### src/rtl/shifter_pkg.sv
// Shared definitions for the pipelined barrel shifter: shift-mode encodings
// and the elaboration-time helpers that size Shamt and split mux levels into stages.
package shifter_pkg;

    typedef enum logic [1:0] {
        SH_LSL = 2'b00,
        SH_LSR = 2'b01,
        SH_ASR = 2'b10,
        SH_ROR = 2'b11
    } sh_e;

    function automatic int clog2_w(input int value);
        int res;
        res = 0;
        for (int i = 0; i < 31; i++) begin
            if (int'(32'd1 << i) < value) begin
                res = i + 1;
            end
        end
        return res;
    endfunction

    // Mux level i lives in stage floor(i*stages/lvls), so a stage's first level is ceil(stage*lvls/stages).
    function automatic int stage_first_lvl(input int stage, input int lvls, input int stages);
        return (stage * lvls + stages - 1) / stages;
    endfunction

endpackage

### src/rtl/shift_stage.sv
// One pipeline stage of the barrel shifter: a run of mux levels followed by
// the stage register, with the valid/ready slot logic.
module shift_stage
    import shifter_pkg::*;
#(
    parameter int WIDTH     = 32,
    parameter int FIRST_LVL = 0,
    parameter int NUM_LVL   = 1
) (
    input  logic                      clk,
    input  logic                      rst_n,
    input  logic                      flush_i,
    input  logic                      valid_i,
    output logic                      ready_o,
    input  logic                      ready_i,
    input  sh_e                       sh_i,
    input  logic [clog2_w(WIDTH)-1:0] shamt_i,
    input  logic [WIDTH-1:0]          data_i,
    input  logic                      carry_i,
    input  logic                      zero_i,
    output logic                      valid_o,
    output sh_e                       sh_o,
    output logic [clog2_w(WIDTH)-1:0] shamt_o,
    output logic [WIDTH-1:0]          data_o,
    output logic                      carry_o,
    output logic                      zero_o
);

    localparam int LW       = clog2_w(WIDTH);
    localparam bit IS_FIRST = (FIRST_LVL == 0);
    localparam bit IS_LAST  = ((FIRST_LVL + NUM_LVL) == LW);

    function automatic logic [WIDTH-1:0] shift_lvl(input logic [WIDTH-1:0] d, input sh_e sh, input int amt);
        logic [2*WIDTH-1:0] dbl;
        logic [WIDTH-1:0]   res;
        dbl = {d, d} >> amt;
        case (sh)
            SH_LSL:  res = d << amt;
            SH_LSR:  res = d >> amt;
            SH_ASR:  res = $signed(d) >>> amt;
            SH_ROR:  res = dbl[WIDTH-1:0];
            default: res = d;
        endcase
        return res;
    endfunction

    logic [WIDTH-1:0] lvl_s [0:NUM_LVL];
    logic [LW-1:0]    lsl_idx_s;
    logic [LW-1:0]    rsh_idx_s;
    logic             carry_calc_s;
    logic             advance_s;
    logic [WIDTH-1:0] data_d;
    logic             carry_d;
    logic             zero_d;
    logic             unused_ok;

    logic             valid_q;
    sh_e              sh_q;
    logic [LW-1:0]    shamt_q;
    logic [WIDTH-1:0] data_q;
    logic             carry_q;
    logic             zero_q;

    assign lvl_s[0] = data_i;

    for (genvar j = 0; j < NUM_LVL; j++) begin : g_lvl
        localparam int AMT = 32'sd1 << (FIRST_LVL + j);
        assign lvl_s[j+1] = shamt_i[FIRST_LVL + j] ? shift_lvl(lvl_s[j], sh_i, AMT) : lvl_s[j];
    end

    // WIDTH-Shamt wraps to -Shamt in LW bits, which is exact for every non-zero Shamt.
    assign lsl_idx_s = {LW{1'b0}} - shamt_i;
    assign rsh_idx_s = shamt_i - LW'(1'b1);

    // Carry is the last bit pushed out; ROR's ShOut[WIDTH-1] is the same bit as ShIn[Shamt-1].
    always_comb begin
        carry_calc_s = 1'b0;
        if (shamt_i == {LW{1'b0}}) begin
            carry_calc_s = 1'b0;
        end else begin
            case (sh_i)
                SH_LSL:  carry_calc_s = data_i[lsl_idx_s];
                default: carry_calc_s = data_i[rsh_idx_s];
            endcase
        end
    end

    assign data_d    = lvl_s[NUM_LVL];
    assign carry_d   = IS_FIRST ? carry_calc_s : carry_i;
    assign zero_d    = IS_LAST ? (data_d == {WIDTH{1'b0}}) : zero_i;
    assign advance_s = !valid_q || ready_i;
    assign ready_o   = advance_s;
    assign unused_ok = ^{carry_i, zero_i};

    // Stage register: flush empties the slot, otherwise it loads whenever it may advance.
    always_ff @(posedge clk or negedge rst_n) begin
        if (!rst_n) begin
            valid_q <= 1'b0;
            sh_q    <= SH_LSL;
            shamt_q <= {LW{1'b0}};
            data_q  <= {WIDTH{1'b0}};
            carry_q <= 1'b0;
            zero_q  <= 1'b0;
        end else if (flush_i) begin
            valid_q <= 1'b0;
        end else if (advance_s) begin
            valid_q <= valid_i;
            if (valid_i) begin
                sh_q    <= sh_i;
                shamt_q <= shamt_i;
                data_q  <= data_d;
                carry_q <= carry_d;
                zero_q  <= zero_d;
            end
        end
    end

    assign valid_o = valid_q;
    assign sh_o    = sh_q;
    assign shamt_o = shamt_q;
    assign data_o  = data_q;
    assign carry_o = carry_q;
    assign zero_o  = zero_q;

endmodule

### src/rtl/shift_pipe.sv
// Parametrised pipelined barrel shifter (LSL/LSR/ASR/ROR) with carry and zero
// flags, valid/ready handshake, backpressure and flush.
module shift_pipe
    import shifter_pkg::*;
#(
    parameter int WIDTH  = 32,
    parameter int STAGES = 2
) (
    input  logic                      CLK,
    input  logic                      RESETn,
    input  logic                      Flush,
    input  logic                      InValid,
    output logic                      InReady,
    input  logic [1:0]                Sh,
    input  logic [clog2_w(WIDTH)-1:0] Shamt,
    input  logic [WIDTH-1:0]          ShIn,
    output logic                      OutValid,
    input  logic                      OutReady,
    output logic [WIDTH-1:0]          ShOut,
    output logic                      Carry,
    output logic                      Zero
);

    localparam int LW = clog2_w(WIDTH);

    // Index k is the input of stage k; index STAGES is the pipe output.
    logic             valid_s [0:STAGES];
    logic             ready_s [0:STAGES];
    sh_e              sh_s    [0:STAGES];
    logic [LW-1:0]    shamt_s [0:STAGES];
    logic [WIDTH-1:0] data_s  [0:STAGES];
    logic             carry_s [0:STAGES];
    logic             zero_s  [0:STAGES];
    logic             unused_ok;

    assign valid_s[0]      = InValid;
    assign sh_s[0]         = sh_e'(Sh);
    assign shamt_s[0]      = Shamt;
    assign data_s[0]       = ShIn;
    assign carry_s[0]      = 1'b0;
    assign zero_s[0]       = 1'b0;
    assign ready_s[STAGES] = OutReady;

    for (genvar k = 0; k < STAGES; k++) begin : g_stage
        localparam int FIRST = stage_first_lvl(k, LW, STAGES);
        localparam int NEXT  = stage_first_lvl(k + 1, LW, STAGES);

        shift_stage #(
            .WIDTH     (WIDTH),
            .FIRST_LVL (FIRST),
            .NUM_LVL   (NEXT - FIRST)
        ) u_stage (
            .clk     (CLK),
            .rst_n   (RESETn),
            .flush_i (Flush),
            .valid_i (valid_s[k]),
            .ready_o (ready_s[k]),
            .ready_i (ready_s[k+1]),
            .sh_i    (sh_s[k]),
            .shamt_i (shamt_s[k]),
            .data_i  (data_s[k]),
            .carry_i (carry_s[k]),
            .zero_i  (zero_s[k]),
            .valid_o (valid_s[k+1]),
            .sh_o    (sh_s[k+1]),
            .shamt_o (shamt_s[k+1]),
            .data_o  (data_s[k+1]),
            .carry_o (carry_s[k+1]),
            .zero_o  (zero_s[k+1])
        );
    end

    assign InReady   = ready_s[0];
    assign OutValid  = valid_s[STAGES];
    assign ShOut     = data_s[STAGES];
    assign Carry     = carry_s[STAGES];
    assign Zero      = zero_s[STAGES];
    assign unused_ok = ^{2'(sh_s[STAGES]), shamt_s[STAGES]};

endmodule

### config.mk
export PLATFORM = ihp-sg13g2
export DESIGN_NAME = shift_pipe
export DESIGN_NICKNAME = d
export VERILOG_FILES = /design/src/rtl/shifter_pkg.sv /design/src/rtl/shift_stage.sv /design/src/rtl/shift_pipe.sv
export SDC_FILE = /design/constraint.sdc
export NUM_CORES = 1
export LEC_CHECK = 0
export BUFFER_PORTS_ARGS = -buffer_cell sg13g2_buf_2
export CORE_MARGIN = 20
export CORE_UTILIZATION = 60
export DETAILED_ROUTE_END_ITERATION = 8
export HOLD_SLACK_MARGIN = 0.1
export PLACE_DENSITY = 0.87
export SLEW_MARGIN = 10
export SYNTH_ARGS = -nofsm -noshare
export SYNTH_HDL_FRONTEND = slang
export SYNTH_SLANG_ARGS = --single-unit
### constraint.sdc
create_clock -name CLK -period 3 [get_ports CLK]
set_input_delay 0.6 -clock CLK [delete_from_list [all_inputs] [get_ports CLK]]
set_output_delay 0.6 -clock CLK [all_outputs]
set_load 0.1 [all_outputs]
# After elaboration in Yosys (flattened, before gate mapping)
# Index checks and enable logic that the tools add are counted.
word_totals:
  reg_bits: 76
  memories: 0
  rom_bits: 0
  ramBits: 0
  input_bits: 44
  out_inout_bits: 36
  latch_bits: 0
op_classes:
  n_reduce_logical: 12
  div: 0
  mux: 20
  addsub: 2
  bitwise: 1
  mul: 0
  n_lt_le_gt_ge: 2
  eq_ne: 6
  n_shift: 0
ops:
  columns: ["operator", "n"]
  rows:
  - ["$pmux W32 S4", 5]
  - ["$mux W32", 5]
  - ["$logic_not A32 Y1", 1]
  - ["$lt A5 B6 Y1 const B", 2]
  - ["$bmux W1 S5", 2]
  - ["$eq A2 B2 Y1 const B", 4]
  - ["$mux W1", 8]
  - ["$reduce_and A3 Y1", 2]
  - ["$logic_not A5 Y1", 1]
  - ["$sub A1 B5 Y5 const A", 1]
  - ["$sub A5 B1 Y5 const B", 1]
  - ["$eq A2 B1 Y1 const B", 2]
  - ["$logic_not A2 Y1", 2]
  - ["$reduce_bool A2 Y1", 2]
  - ["$logic_not A1 Y1", 2]
  - ["$logic_or A1 B1 Y1", 2]
  - ["$not A1 Y1", 1]

# Longest topological paths before layout
# Gate-level depths: netlist (run 1).
logic_depth:
  depth_word: 7
  ltp_mapped: 11
  mapped_depth_nobuf: 7

# Hierarchy
# A second synthesis (run 1) with hierarchy kept.
hier_totals:
  hier_cells: 1120
  area_unflattened_um2: 15805.4
modules_own_cells:
  columns: ["module", "area_per_inst_um2", "cells_each", "n_inst", "seq_area_each_um2"]
  rows:
  - ["shift_stage (g_stage[0].u_stage)", 9931.3, 725, 1, 2057.5]
  - ["shift_stage (g_stage[1].u_stage)", 5866.8, 394, 1, 2057.5]
  - ["shift_pipe", 7.3, 1, 1, 0.0]

# Least setup slack after synthesis (run 1)
# Ideal clock, no wire load.
synth_timing:
  kind: "in2reg"
  from: "in OutReady"
  to: "reg g_stage[0].u_stage.data_q[8]"
  slack_ps: 1031
  setup_ps: 138
  arrival_ps: 1831
  t_required_ps: 2862
  path_stages: 8
  path_buffers: 3
  path_cell_list: "nor2b_1 > nand2_1 > nand2b_1 > buf_2 > nor2_1 > buf_4 > buf_2 > a221oi_1"
synth_between:
  elab_chain_len: 3
synth_lines:
  columns: ["element", "line", "text"]
  rows:
  - ["start, declared", "shift_pipe.sv:18", "input logic OutReady,"]
  - ["$logic_or A1 B1 Y1 (2 in a row)", "shift_stage.sv:91", "assign advance_s = !valid_q || ready_i;"]
  - ["via InReady", "shift_pipe.sv:13", "output logic InReady,"]
  - ["$reduce_and A3 Y1 (no source line)", null, null]
  - ["end signal, assigned", "shift_stage.sv:101", "data_q <= {WIDTH{1'b0}};"]
  - ["end signal, assigned", "shift_stage.sv:111", "data_q <= data_d;"]
  - ["end, declared", "shift_stage.sv:60", "logic [WIDTH-1:0] data_q;"]
# The timed path passes the listed nets, and every way through them passes these cells.
# A chain may end at the register's enable or synchronous reset.

# Worst setup path in the final report (run 1)
layout_timing:
  from: "reg g_stage[0].u_stage.sh_q[1]"
  to: "reg g_stage[1].u_stage.zero_q"
layout_between:
  elab_chain_len: 6
layout_lines:
  columns: ["element", "line", "text"]
  rows:
  - ["start, declared", "shift_stage.sv:58", "sh_e sh_q;"]
  - ["start signal, assigned", "shift_stage.sv:109", "sh_q <= sh_i;"]
  - ["$eq A2 B2 Y1 (tied with other cells)", "shift_stage.sv:37", "case (sh)"]
  - ["$pmux W32 S4", "shift_stage.sv:37", null]
  - ["$mux W32", "shift_stage.sv:68", "assign lvl_s[j+1] = shamt_i[FIRST_LVL + j] ? shift_lvl(lvl_s[j], sh_i, AMT) : lvl_s[j];"]
  - ["$pmux W32 S4", "shift_stage.sv:37", null]
  - ["$mux W32 *", "shift_stage.sv:68", null]
  - ["$logic_not A32 Y1 *", "shift_stage.sv:90", "assign zero_d = IS_LAST ? (data_d == {WIDTH{1'b0}}) : zero_i;"]
  - ["end signal, assigned", "shift_stage.sv:113", "zero_q <= zero_d;"]
  - ["end, declared", "shift_stage.sv:62", "logic zero_q;"]
# Every way passes the cells marked *; elsewhere a longest branch is shown, timed or not.

==> run_results.csv, run 1 <==
group,metric,value,unit
critical_path,cp_slowest_cell,"dfrbpq_1",
critical_path,cp.required,3.15,ns
die,core_area,23300,sq um
power_and_ir_drop,p_per_area,304,nW/um^2
global_route,gr-usage-metal4,0.0115,
clocking,cts-buffers-inserted,17,
die,num_rows,40,
critical_path,path_depth,10,
clocking,ctsHoldBuffers,0,
run_status,status,"finished with violations",
clocking,root_buffer,"buf_8",
routing,ant_nets,0,
yosys,yosysUniqueCellTypes,34,
run_status,violations,"max-fanout violations",
critical_path,crit_family,"buffers and inverters",
critical_path,crit_type,"flop to flop",
timing,min_period,2.13,ns
critical_path,crit_path_frequent_cell,"o21ai_1",
yosys,netlist_top_cells_area,"dfrbpq_1, mux2_1, o21ai_1, mux4_1, a21oi_1",
critical_path,critPathLaunchType,"flop",
global_route,grt_pass1_wl,53.4,mm
clocking,cts_resized,0,
clocking,clock_sinks,73,
timing,drv_fanout,1,
global_route,grt.busiest_layer,"Metal2",
worst_hold_path,hp-class,"flop to flop",
place,post-place-cells,1052,
die,die_h,195,microns
yosys,syn_nets,1048,
clocking,cts.clk_slew.worst_paths,0.03,ns
timing,timing.slew.headroom,0.812,
die,ioPinCount,80,
final_layout,multiInputGateArea,9000,sq um
timing,maxSlewViolCount,0,
critical_path,crit_arrival,2.28,ns
timing,worst_slew_pin_slew,0.471,ns
routing,drtPass1Iterations,4,
power_and_ir_drop,power.leakage,0.618,uW
yosys,yosys_warnings,1,
final_layout,final_nets,1115,
yosys,syn_area,14300,sq um
critical_path,path_cells,"or2_1 > buf_1 > buf_1 > buf_1 > o21ai_1 > o21ai_1 > o21ai_1 > nor4_1 > nand4_1 > o21ai_1",
yosys,synth_top_area_share,0.250,
die,tap_cells,0,
yosys,yosysTopAreaCell,"dfrbpq_1",
global_route,grt_max_degree,17,
clocking,cts_max_path_buffers,2,
die,die-area,37800,sq um
routing,route.detailed.drc,0,
global_route,antenna_found_initial,0,
timing,rsz0062_at_grt,"no",
global_route,grt_pass1_vias,7804,
routing,drt_iter0_drc,698,
yosys,synth_area_per_cell,14.3,sq um
global_route,use_metal3,0.173,
place,io_buffers,79,
global_route,grt_usage,0.118,
timing,finClkSkew,0.00926,ns
clocking,cts_tree,"built",
final_layout,diodes,0,
timing,fmax,0.470,GHz
clocking,clock_latency,0.29,ns
global_route,grt-ovfl-total,0,
global_route,grt_use_metal2,0.302,
worst_hold_path,hold_depth,2,
place,gp_congestion,0.601,
final_layout,syn_to_final_growth,5.99,%
final_layout,drive_gt1_frac,0.102,
critical_path,cp.buffers_inverters,3,
yosys,ys_seq_area_frac,0.250,
clocking,cts_setup_buffers,0,
final_layout,seq_area,3580,sq um
run,maxCapViolCount,0,
yosys,ys_ff_latch,73,
critical_path,cp_max_fo,8,
critical_path,cpPeakStageDelay,0.27,ns
place,dp_hpwl,26.5,mm
critical_path,worstRegToRegCells,10,
clocking,ctsHtreeMaxLevel,4,
final_layout,stdcell_count,1076,
timing,setup_viol,0,
routing,wire_per_inst,31.9,microns
routing,vias_per_cell,7.65,
critical_path,cp-end-kind,"flop",
routing,num_vias,8235,
routing,drt_wl_total,34.3,mm
yosys,syn_inst,1004,
timing,finalSetupTns,0,ns
die,start_util,0.615,
power_and_ir_drop,irDropWorstVdd,5270,uV
die,die_w,195,microns
final_layout,fill_cells,1108,
timing,final_hold_viol_count,0,
timing,finalCritPeriodShare,0.710,
-- worst min-delay path, delay by kind of cell (launching register included) --
| family | cells | cell delay (ns) |
|---|---|---|
| compound gates | 1 | 0.06 |
| flops | 1 | 0.17 |
| buf+inv | 1 | 0.03 |
-- stage by stage --
stage               setup slack, ns  total power, uW  hold slack (ns)   util  area [sq um]
floorplan                      1.03             3140            0.266      -         14300
global placement              0.713             3410            0.287  0.618         14400
detailed placement            0.634             3440            0.289  0.618         14400
CTS                           0.938             4610            0.303  0.652         15200
global route                  0.772             4780            0.319  0.652         15200
finish                        0.871             4620            0.302  0.652         15200
-- cells in the mapped netlist --
library cell	instances
mux2_1	157
o21ai_1	108
a21oi_1	91
buf_1	77
dfrbpq_1	73
nand2_1	64
a22oi_1	53
buf_2	52
nor2_1	47
inv_1	38
nor2b_1	29
a21o_1	27
nand3_1	26
and2_1	22
mux4_1	22
nand2b_1	22
a221oi_1	21
buf_4	12
nor3_1	9
and3_1	8
buf_8	8
or2_1	8
nand4_1	5
nor2_2	4
nor4_1	4
buf_16	3
nor3_2	3
and4_1	2
inv_2	2
nand3b_1	2
xor2_1	2
a21oi_2	1
nor4_2	1
or4_1	1
-- routing by layer --
layer,vias to the layer above,share of wire,routed length [microns]
Metal1,3783,-,-
Metal3,590,0.42,14500
Metal5,-,0.0056,193
Metal4,27,0.10,3540
Metal2,3835,0.47,16000
-- registers in the layout, indices dropped and copies added, names as in the netlist --
name / cells
g_stage.u_stage.sh_o: 2
g_stage.u_stage.data_o: 64
g_stage.u_stage.shamt_o: 2
g_stage.u_stage.zero_o: 1
g_stage.u_stage.carry_o: 2
g_stage.u_stage.valid_o: 2
-- worst paths after layout --
kind | start | endpoint | slack (ns)
min | g_stage[1].u_stage.data_o[1]$_DFFE_PN0P_ | g_stage[1].u_stage.data_o[1]$_DFFE_PN0P_ | 0.30
max | g_stage[0].u_stage.sh_o[1]$_DFFE_PN0P_ | g_stage[1].u_stage.zero_o$_DFFE_PN0P_ | 0.87
min in group asynchronous | RESETn | g_stage[1].u_stage.data_o[23]$_DFFE_PN0P_ | 0.58
min reg2reg | g_stage[1].u_stage.data_o[1]$_DFFE_PN0P_ | g_stage[1].u_stage.data_o[1]$_DFFE_PN0P_ | 0.30
max reg2reg | g_stage[0].u_stage.sh_o[1]$_DFFE_PN0P_ | g_stage[1].u_stage.zero_o$_DFFE_PN0P_ | 0.87
max in group asynchronous | RESETn | g_stage[0].u_stage.data_o[2]$_DFFE_PN0P_ | 1.71
-- power by group --
group	switching (uW)	total (uW)	internal, uW
clock network	345	1150	804
registers	136	1760	1620
logic	1150	1710	559
total	1630	4620	2990
-- cell type report --
cell class / count / share of cell area
Multi-Input combinational cell: 739 / 0.593
Clock inverter: 7 / 0.00251
Inverter: 40 / 0.0146
Clock buffer: 17 / 0.0493
Sequential cell: 73 / 0.235
Timing Repair Buffer: 200 / 0.105
-- layout by cell type, fill, tap and decap left out --
| master | instances |
|---|---|
| a21oi_1 | 91 |
| buf_8 | 1 |
| inv_2 | 2 |
| xor2_1 | 2 |
| or2_1 | 8 |
| nor3_1 | 9 |
| mux4_1 | 22 |
| a21o_1 | 27 |
| nand3b_1 | 2 |
| nand3_1 | 26 |
| nor2_2 | 4 |
| and3_1 | 8 |
| a221oi_1 | 21 |
| buf_2 | 82 |
| nor2_1 | 47 |
| o21ai_1 | 108 |
| nand2_1 | 64 |
| and2_1 | 22 |
| inv_1 | 45 |
| a21oi_2 | 1 |
| buf_16 | 16 |
| nor3_2 | 3 |
| a22oi_1 | 53 |
| nand4_1 | 5 |
| nor4_2 | 1 |
| dfrbpq_1 | 73 |
| nor4_1 | 4 |
| nor2b_1 | 29 |
| mux2_1 | 157 |
| and4_1 | 2 |
| buf_1 | 118 |
| or4_1 | 1 |
| nand2b_1 | 22 |
-- cell families (layout without fill, tap and decap cells) --
logic type      after synthesis  after routing  share of synthesized area
compound gates              301            301                      0.212
simple gates                257            257                      0.156
buf+inv                     192            264                      0.122
mux                         179            179                      0.257
flops                        73             73                      0.250
xor+xnor                      2              2                    0.00203
(Power assumes the default switching activity.)
==> run 2, diff against run 1 <==
Settings changed: CORE_UTILIZATION 60 to 56, PLACE_DENSITY 0.87 to 0.85.
Clock period 3 ns to 1.9 ns, I/O delays scaled along.
==> run 2 against run 1 <==
The flow still finishes with violations (max-fanout violations). Total power rose by 60%. Die area rose by 5.6%. Critical path depth fell by 1. Highest routed layer unchanged.
==> run_results.csv, run 2 (same netlist as run 1, synthesis figures left out) <==
group,metric,value,unit
power_and_ir_drop,seq_power_share,0.377,
routing,drtPass1Iterations,7,
global_route,grt-ovfl-total,0,
critical_path,cp_max_fo,6,
clocking,cts_tree,"built",
timing,timing.slew.headroom,0.832,
global_route,grt_max_degree,17,
run_status,violations,"max-fanout violations",
die,ioPinCount,80,
routing,drt_wl_total,35.7,mm
final_layout,diodes,0,
critical_path,crit_arrival,1.89,ns
place,dp_hpwl,27.8,mm
timing,finalSetupTns,0,ns
timing,setup_viol,0,
clocking,cts_max_path_buffers,2,
timing,maxSlewViolCount,0,
final_layout,drive_gt1_frac,0.127,
place,post-place-ws,0.0707,ns
run,maxCapViolCount,0,
global_route,grt_pass1_vias,7827,
timing,drv_fanout,1,
critical_path,cp-end-kind,"flop",
timing,worst_slack,0.176,ns
routing,ant_nets,0,
worst_hold_path,hp-class,"primary input to flop",
clocking,cts-buffers-inserted,17,
clocking,cts_resized,0,
critical_path,critPathLaunchType,"flop",
final_layout,multiInputGateArea,9000,sq um
critical_path,crit_type,"flop to flop",
timing,fmax,0.580,GHz
die,start_util,0.580,
final_layout,seq_area,3580,sq um
die,core_area,24700,sq um
clocking,cts_setup_buffers,0,
power_and_ir_drop,pwr-share-comb,0.377,
timing,final_hold_viol_count,0,
power_and_ir_drop,clockPowerShare,0.246,
place,gp_congestion,0.571,
critical_path,cp_slowest_cell,"nor4_1",
timing,min_period,1.72,ns
die,die-area,40000,sq um
critical_path,crit_path_frequent_cell,"o21ai_1",
routing,route.detailed.drc,0,
critical_path,cpPeakStageDelay,0.30,ns
global_route,antenna_found_initial,0,
global_route,grt_pass1_wl,54.6,mm
clocking,root_buffer,"buf_8",
die,die_h,200,microns
final_layout,final_nets,1147,
timing,rsz0062_at_grt,"no",
timing,finalCritPeriodShare,0.907,
clocking,ctsHtreeMaxLevel,4,
clocking,clock_sinks,73,
die,num_rows,41,
power_and_ir_drop,p_int,4750,uW
global_route,grt_usage,0.118,
critical_path,cp.required,2.07,ns
routing,num_vias,8443,
power_and_ir_drop,irDropWorstVdd,14400,uV
routing,vias_per_cell,7.62,
final_layout,largest_register_ffs,64,
critical_path,crit_family,"simple AND/OR/NAND/NOR gates",
final_layout,layout_common_cells,"mux2_1, buf_1, o21ai_1",
timing,worst_slew_pin_slew,0.420,ns
critical_path,cp.buffers_inverters,2,
final_layout,final_common_cell,"mux2_1",
run_status,status,"finished with violations",
power_and_ir_drop,power.switching,2620,uW
routing,drt_iter0_drc,904,
die,die_w,200,microns
power_and_ir_drop,swShare,0.356,
clocking,cts.clk_slew.worst_paths,0.03,ns
timing,finClkSkew,0.0134,ns
critical_path,path_cells,"buf_1 > buf_1 > nand2_1 > a21oi_1 > o21ai_1 > o21ai_1 > nor4_1 > nand4_1 > o21ai_1",
power_and_ir_drop,p_per_area,474,nW/um^2
final_layout,syn_to_final_growth,8.53,%
die,tap_cells,0,
final_layout,fill_cells,1256,
routing,wire_per_inst,32.3,microns
clocking,clock_latency,0.30,ns
power_and_ir_drop,power.leakage,0.679,uW
place,io_buffers,79,
clocking,ctsHoldBuffers,0,
run 2: worst paths after layout:
kind	startpoint	to	depth (start not counted)	slack [ns]
max reg2reg	g_stage[0].u_stage.shamt_o[3]$_DFFE_PN0P_	g_stage[1].u_stage.zero_o$_DFFE_PN0P_	9	0.18
max	g_stage[0].u_stage.shamt_o[3]$_DFFE_PN0P_	g_stage[1].u_stage.zero_o$_DFFE_PN0P_	9	0.18
max in group asynchronous	RESETn	g_stage[0].u_stage.data_o[4]$_DFFE_PN0P_	3	1.02
min reg2reg	g_stage[1].u_stage.data_o[1]$_DFFE_PN0P_	g_stage[1].u_stage.data_o[1]$_DFFE_PN0P_	2	0.29
min in group asynchronous	RESETn	g_stage[1].u_stage.data_o[21]$_DFFE_PN0P_	1	0.30
min	Flush	g_stage[0].u_stage.valid_o$_DFFE_PN0P_	2	0.23
run 2: stage by stage:
step | utilization | instance area (sq um) | hold slack (ns) | std cells | power, uW
2_1_floorplan | - | 14300 | 0.266 | 1004 | 4960
3_3_place_gp | 0.598 | 14800 | 0.275 | 1084 | 5440
3_5_place_dp | 0.598 | 14800 | 0.286 | 1084 | 5490
4_1_cts | 0.630 | 15600 | 0.206 | 1108 | 7340
5_1_grt | 0.630 | 15600 | 0.217 | 1108 | 7620
6_report | 0.630 | 15600 | 0.228 | 1108 | 7370
run 2: layer usage:
metal   up-vias  part of all wire  wire length [microns]  track usage
Metal3      683              0.42                  14900        0.173
Metal2     3890              0.47                  16700        0.302
Metal1     3842                 -                      -            -
Metal4       28              0.11                   3880       0.0119
Metal5        -            0.0069                    245      0.00106
run 2: final cells by class:
cell class | count | share of cell area
clock buffers | 17 | 0.0482
multi-input cells | 739 | 0.579
clock inverters | 7 | 0.00245
repair buffers | 232 | 0.126
flip-flops and latches | 73 | 0.230
inverters | 40 | 0.0142
run 2: power groups by stage:
stage	clock network [uW]	logic, uW	registers, uW
after global routing	1880	2930	2810
final	1810	2780	2780
after detailed placement	0	2710	2780
after floorplan	0	2250	2710
after global placement	0	2670	2770
after CTS	1820	2750	2780
==> run 3, diff against run 2 <==
--- a/config.mk
+++ b/config.mk
@@ -9,4 +9,5 @@
 export CORE_MARGIN = 20
 export CORE_UTILIZATION = 56
+export CTS_CLUSTER_SIZE = 8
 export DETAILED_ROUTE_END_ITERATION = 8
 export HOLD_SLACK_MARGIN = 0.1
==> constraint.sdc (replaced) <==
create_clock -name CLK -period 1.9 [get_ports CLK]
set_input_delay 0.095 -clock CLK [delete_from_list [all_inputs] [get_ports CLK]]
set_output_delay 0.095 -clock CLK [all_outputs]
set_load 0.1 [all_outputs]
==> run 3 against run 2 <==
The flow still finishes with violations (max-fanout violations). Critical path depth unchanged. Utilization decreased by 0.46 points. Sequential share of layout area increased by 0.17 points. Sequential power about the same. Non-clock buffer count decreased by 11. Total power decreased by 0.21%. Cell count decreased by 0.99%. Global-route usage increased by 0.071 points. Flip-flop and latch count unchanged. Setup slack got worse by 0.043 ns. Routed wire length decreased by 0.22%. Combinational power about the same. Critical path type unchanged. Critical endpoint unchanged. Largest power group unchanged. Highest routed layer unchanged.
==> run_results.csv, run 3 (same netlist as run 1, synthesis figures left out) <==
group,metric,value,unit
run_status,status,"finished with violations",
run_status,violations,"max-fanout violations",
critical_path,cp_slowest_cell,"nor4_1",
timing,worst_slew_pin_slew,0.503,ns
global_route,grt_pass1_wl,55.0,mm
power_and_ir_drop,p_per_area,477,nW/um^2
die,ioPinCount,80,
final_layout,fin_area,15400,sq um
place,gp_congestion,0.584,
critical_path,crit_arrival,1.93,ns
clocking,ctsHtreeMaxLevel,4,
timing,min_period,1.77,ns
power_and_ir_drop,finalPower,7360,uW
clocking,cts_resized,0,
final_layout,diodes,0,
clocking,clock_sinks,73,
routing,wire_per_inst,32.5,microns
die,start_util,0.580,
clocking,cts.clk_slew.worst_paths,0.03,ns
critical_path,cpPeakStageDelay,0.29,ns
routing,route.detailed.drc,0,
global_route,grt_pass1_vias,7901,
die,tap_cells,0,
timing,timing.slew.headroom,0.799,
timing,finalCritPeriodShare,0.930,
global_route,grt_use_metal2,0.303,
die,core_area,24700,sq um
place,io_buffers,79,
critical_path,critPathLaunchType,"flop",
global_route,grt.busiest_layer,"Metal2",
power_and_ir_drop,irDropWorstVdd,11400,uV
worst_hold_path,hp-class,"primary input to flop",
final_layout,final_common_cell,"mux2_1",
place,dp_hpwl,27.5,mm
final_layout,drive_gt1_frac,0.109,
place,placed_area,14600,sq um
routing,num_vias,8474,
timing,maxSlewViolCount,0,
place,post-place-ws,0.227,ns
global_route,antenna_found_initial,0,
critical_path,r2r_slack,0.13,ns
clocking,cts-buffers-inserted,17,
critical_path,cp.buffers_inverters,3,
routing,drt_iter0_drc,917,
critical_path,cp.required,2.06,ns
final_layout,syn_to_final_growth,7.75,%
timing,setup_viol,0,
timing,worst_slack,0.133,ns
global_route,use_metal3,0.179,
timing,rsz0062_at_grt,"no",
final_layout,final_nets,1136,
die,die_h,200,microns
timing,finalSetupTns,0,ns
routing,drt_wl_total,35.7,mm
critical_path,crit_type,"flop to flop",
routing,drtPass1Iterations,5,
final_layout,layout_common_cells,"mux2_1, buf_1, o21ai_1",
die,die_w,200,microns
critical_path,cp-end-kind,"flop",
clocking,cts_max_path_buffers,2,
critical_path,crit_family,"simple AND/OR/NAND/NOR gates",
clocking,cts_setup_buffers,0,
timing,finClkSkew,0.00645,ns
run,maxCapViolCount,0,
global_route,grt_usage,0.119,
global_route,gr-usage-metal4,0.00627,
global_route,grt_max_degree,17,
timing,fmax,0.566,GHz
critical_path,cp_max_fo,8,
clocking,root_buffer,"buf_8",
final_layout,largest_register_ffs,64,
clocking,cts_tree,"built",
routing,ant_nets,0,
die,num_rows,41,
clocking,clock_latency,0.30,ns
power_and_ir_drop,power.leakage,0.681,uW
timing,final_hold_viol_count,0,
global_route,grt-ovfl-total,0,
die,die-area,40000,sq um
critical_path,path_cells,"buf_1 > nor2_2 > buf_8 > buf_2 > a22oi_1 > a22oi_1 > nor4_1 > nand4_1 > o21ai_1",
timing,drv_fanout,1,
critical_path,crit_path_frequent_cell,"a22oi_1",
routing,vias_per_cell,7.72,
## run 3: cell types whose count changed in the layout (fill, tap and decap cells not counted)
cell and delta:
buf_1 +5, buf_4 -2, dlygate4sd3_1 +5, buf_2 -17
buf_8 -2
## run 3: per-stage QoR
step                      hold slack, ns   util  cells
after detailed placement           0.236  0.590   1068
final                              0.165  0.625   1097
after global placement             0.235  0.590   1068
after CTS                          0.165  0.625   1097
after floorplan                    0.148      -   1004
after global routing               0.196  0.625   1097
## run 3: layout make-up
| cell class | count | area [sq um] |
|---|---|---|
| Fill cell | 1266 | 9260 |
| Multi-Input combinational cell | 739 | 9000 |
| Sequential cell | 73 | 3580 |
| Timing Repair Buffer | 221 | 1850 |
| Clock buffer | 17 | 749 |
| Inverter | 40 | 221 |
| Clock inverter | 7 | 38.1 |
## run 3: report_power, final
part	switching (uW)	internal, uW
sequential	223	2560
clock	540	1270
combinational	1860	908
## run 3: worst min-delay path, delay by kind of cell
family                 cells  cell delay [ns]
and+or+nand+nor            1             0.07
buffers and inverters      2             0.22
AOI/OAI and AO/OA          1             0.04
## run 3: path summary, 6_finish.rpt
kind                                                   startpoint                                   endpoint  depth (start not counted)
max in group asynchronous                                  RESETn  g_stage[0].u_stage.data_o[19]$_DFFE_PN0P_                          4
hold / removal                                              Sh[1]     g_stage[0].u_stage.sh_o[1]$_DFFE_PN0P_                          4
setup reg to reg           g_stage[0].u_stage.sh_o[1]$_DFFE_PN0P_      g_stage[1].u_stage.zero_o$_DFFE_PN0P_                          9
hold reg to reg             g_stage[1].u_stage.zero_o$_DFFE_PN0P_      g_stage[1].u_stage.zero_o$_DFFE_PN0P_                          2
setup / recovery           g_stage[0].u_stage.sh_o[1]$_DFFE_PN0P_      g_stage[1].u_stage.zero_o$_DFFE_PN0P_                          9
min in group asynchronous                                  RESETn  g_stage[1].u_stage.data_o[15]$_DFFE_PN0P_                          2
## run 3: repair_timing
action                                  4_1_cts  5_1_grt
hold buffers                                  5        0
hold endpoints to repair                      4        0
endpoints found under the setup margin        0        0
## run 3: routing by layer
layer | wire [microns] | vias up
Metal5 | 318 | -
Metal1 | - | 3817
Metal3 | 15000 | 639
Metal2 | 16900 | 3980
Metal4 | 3460 | 38
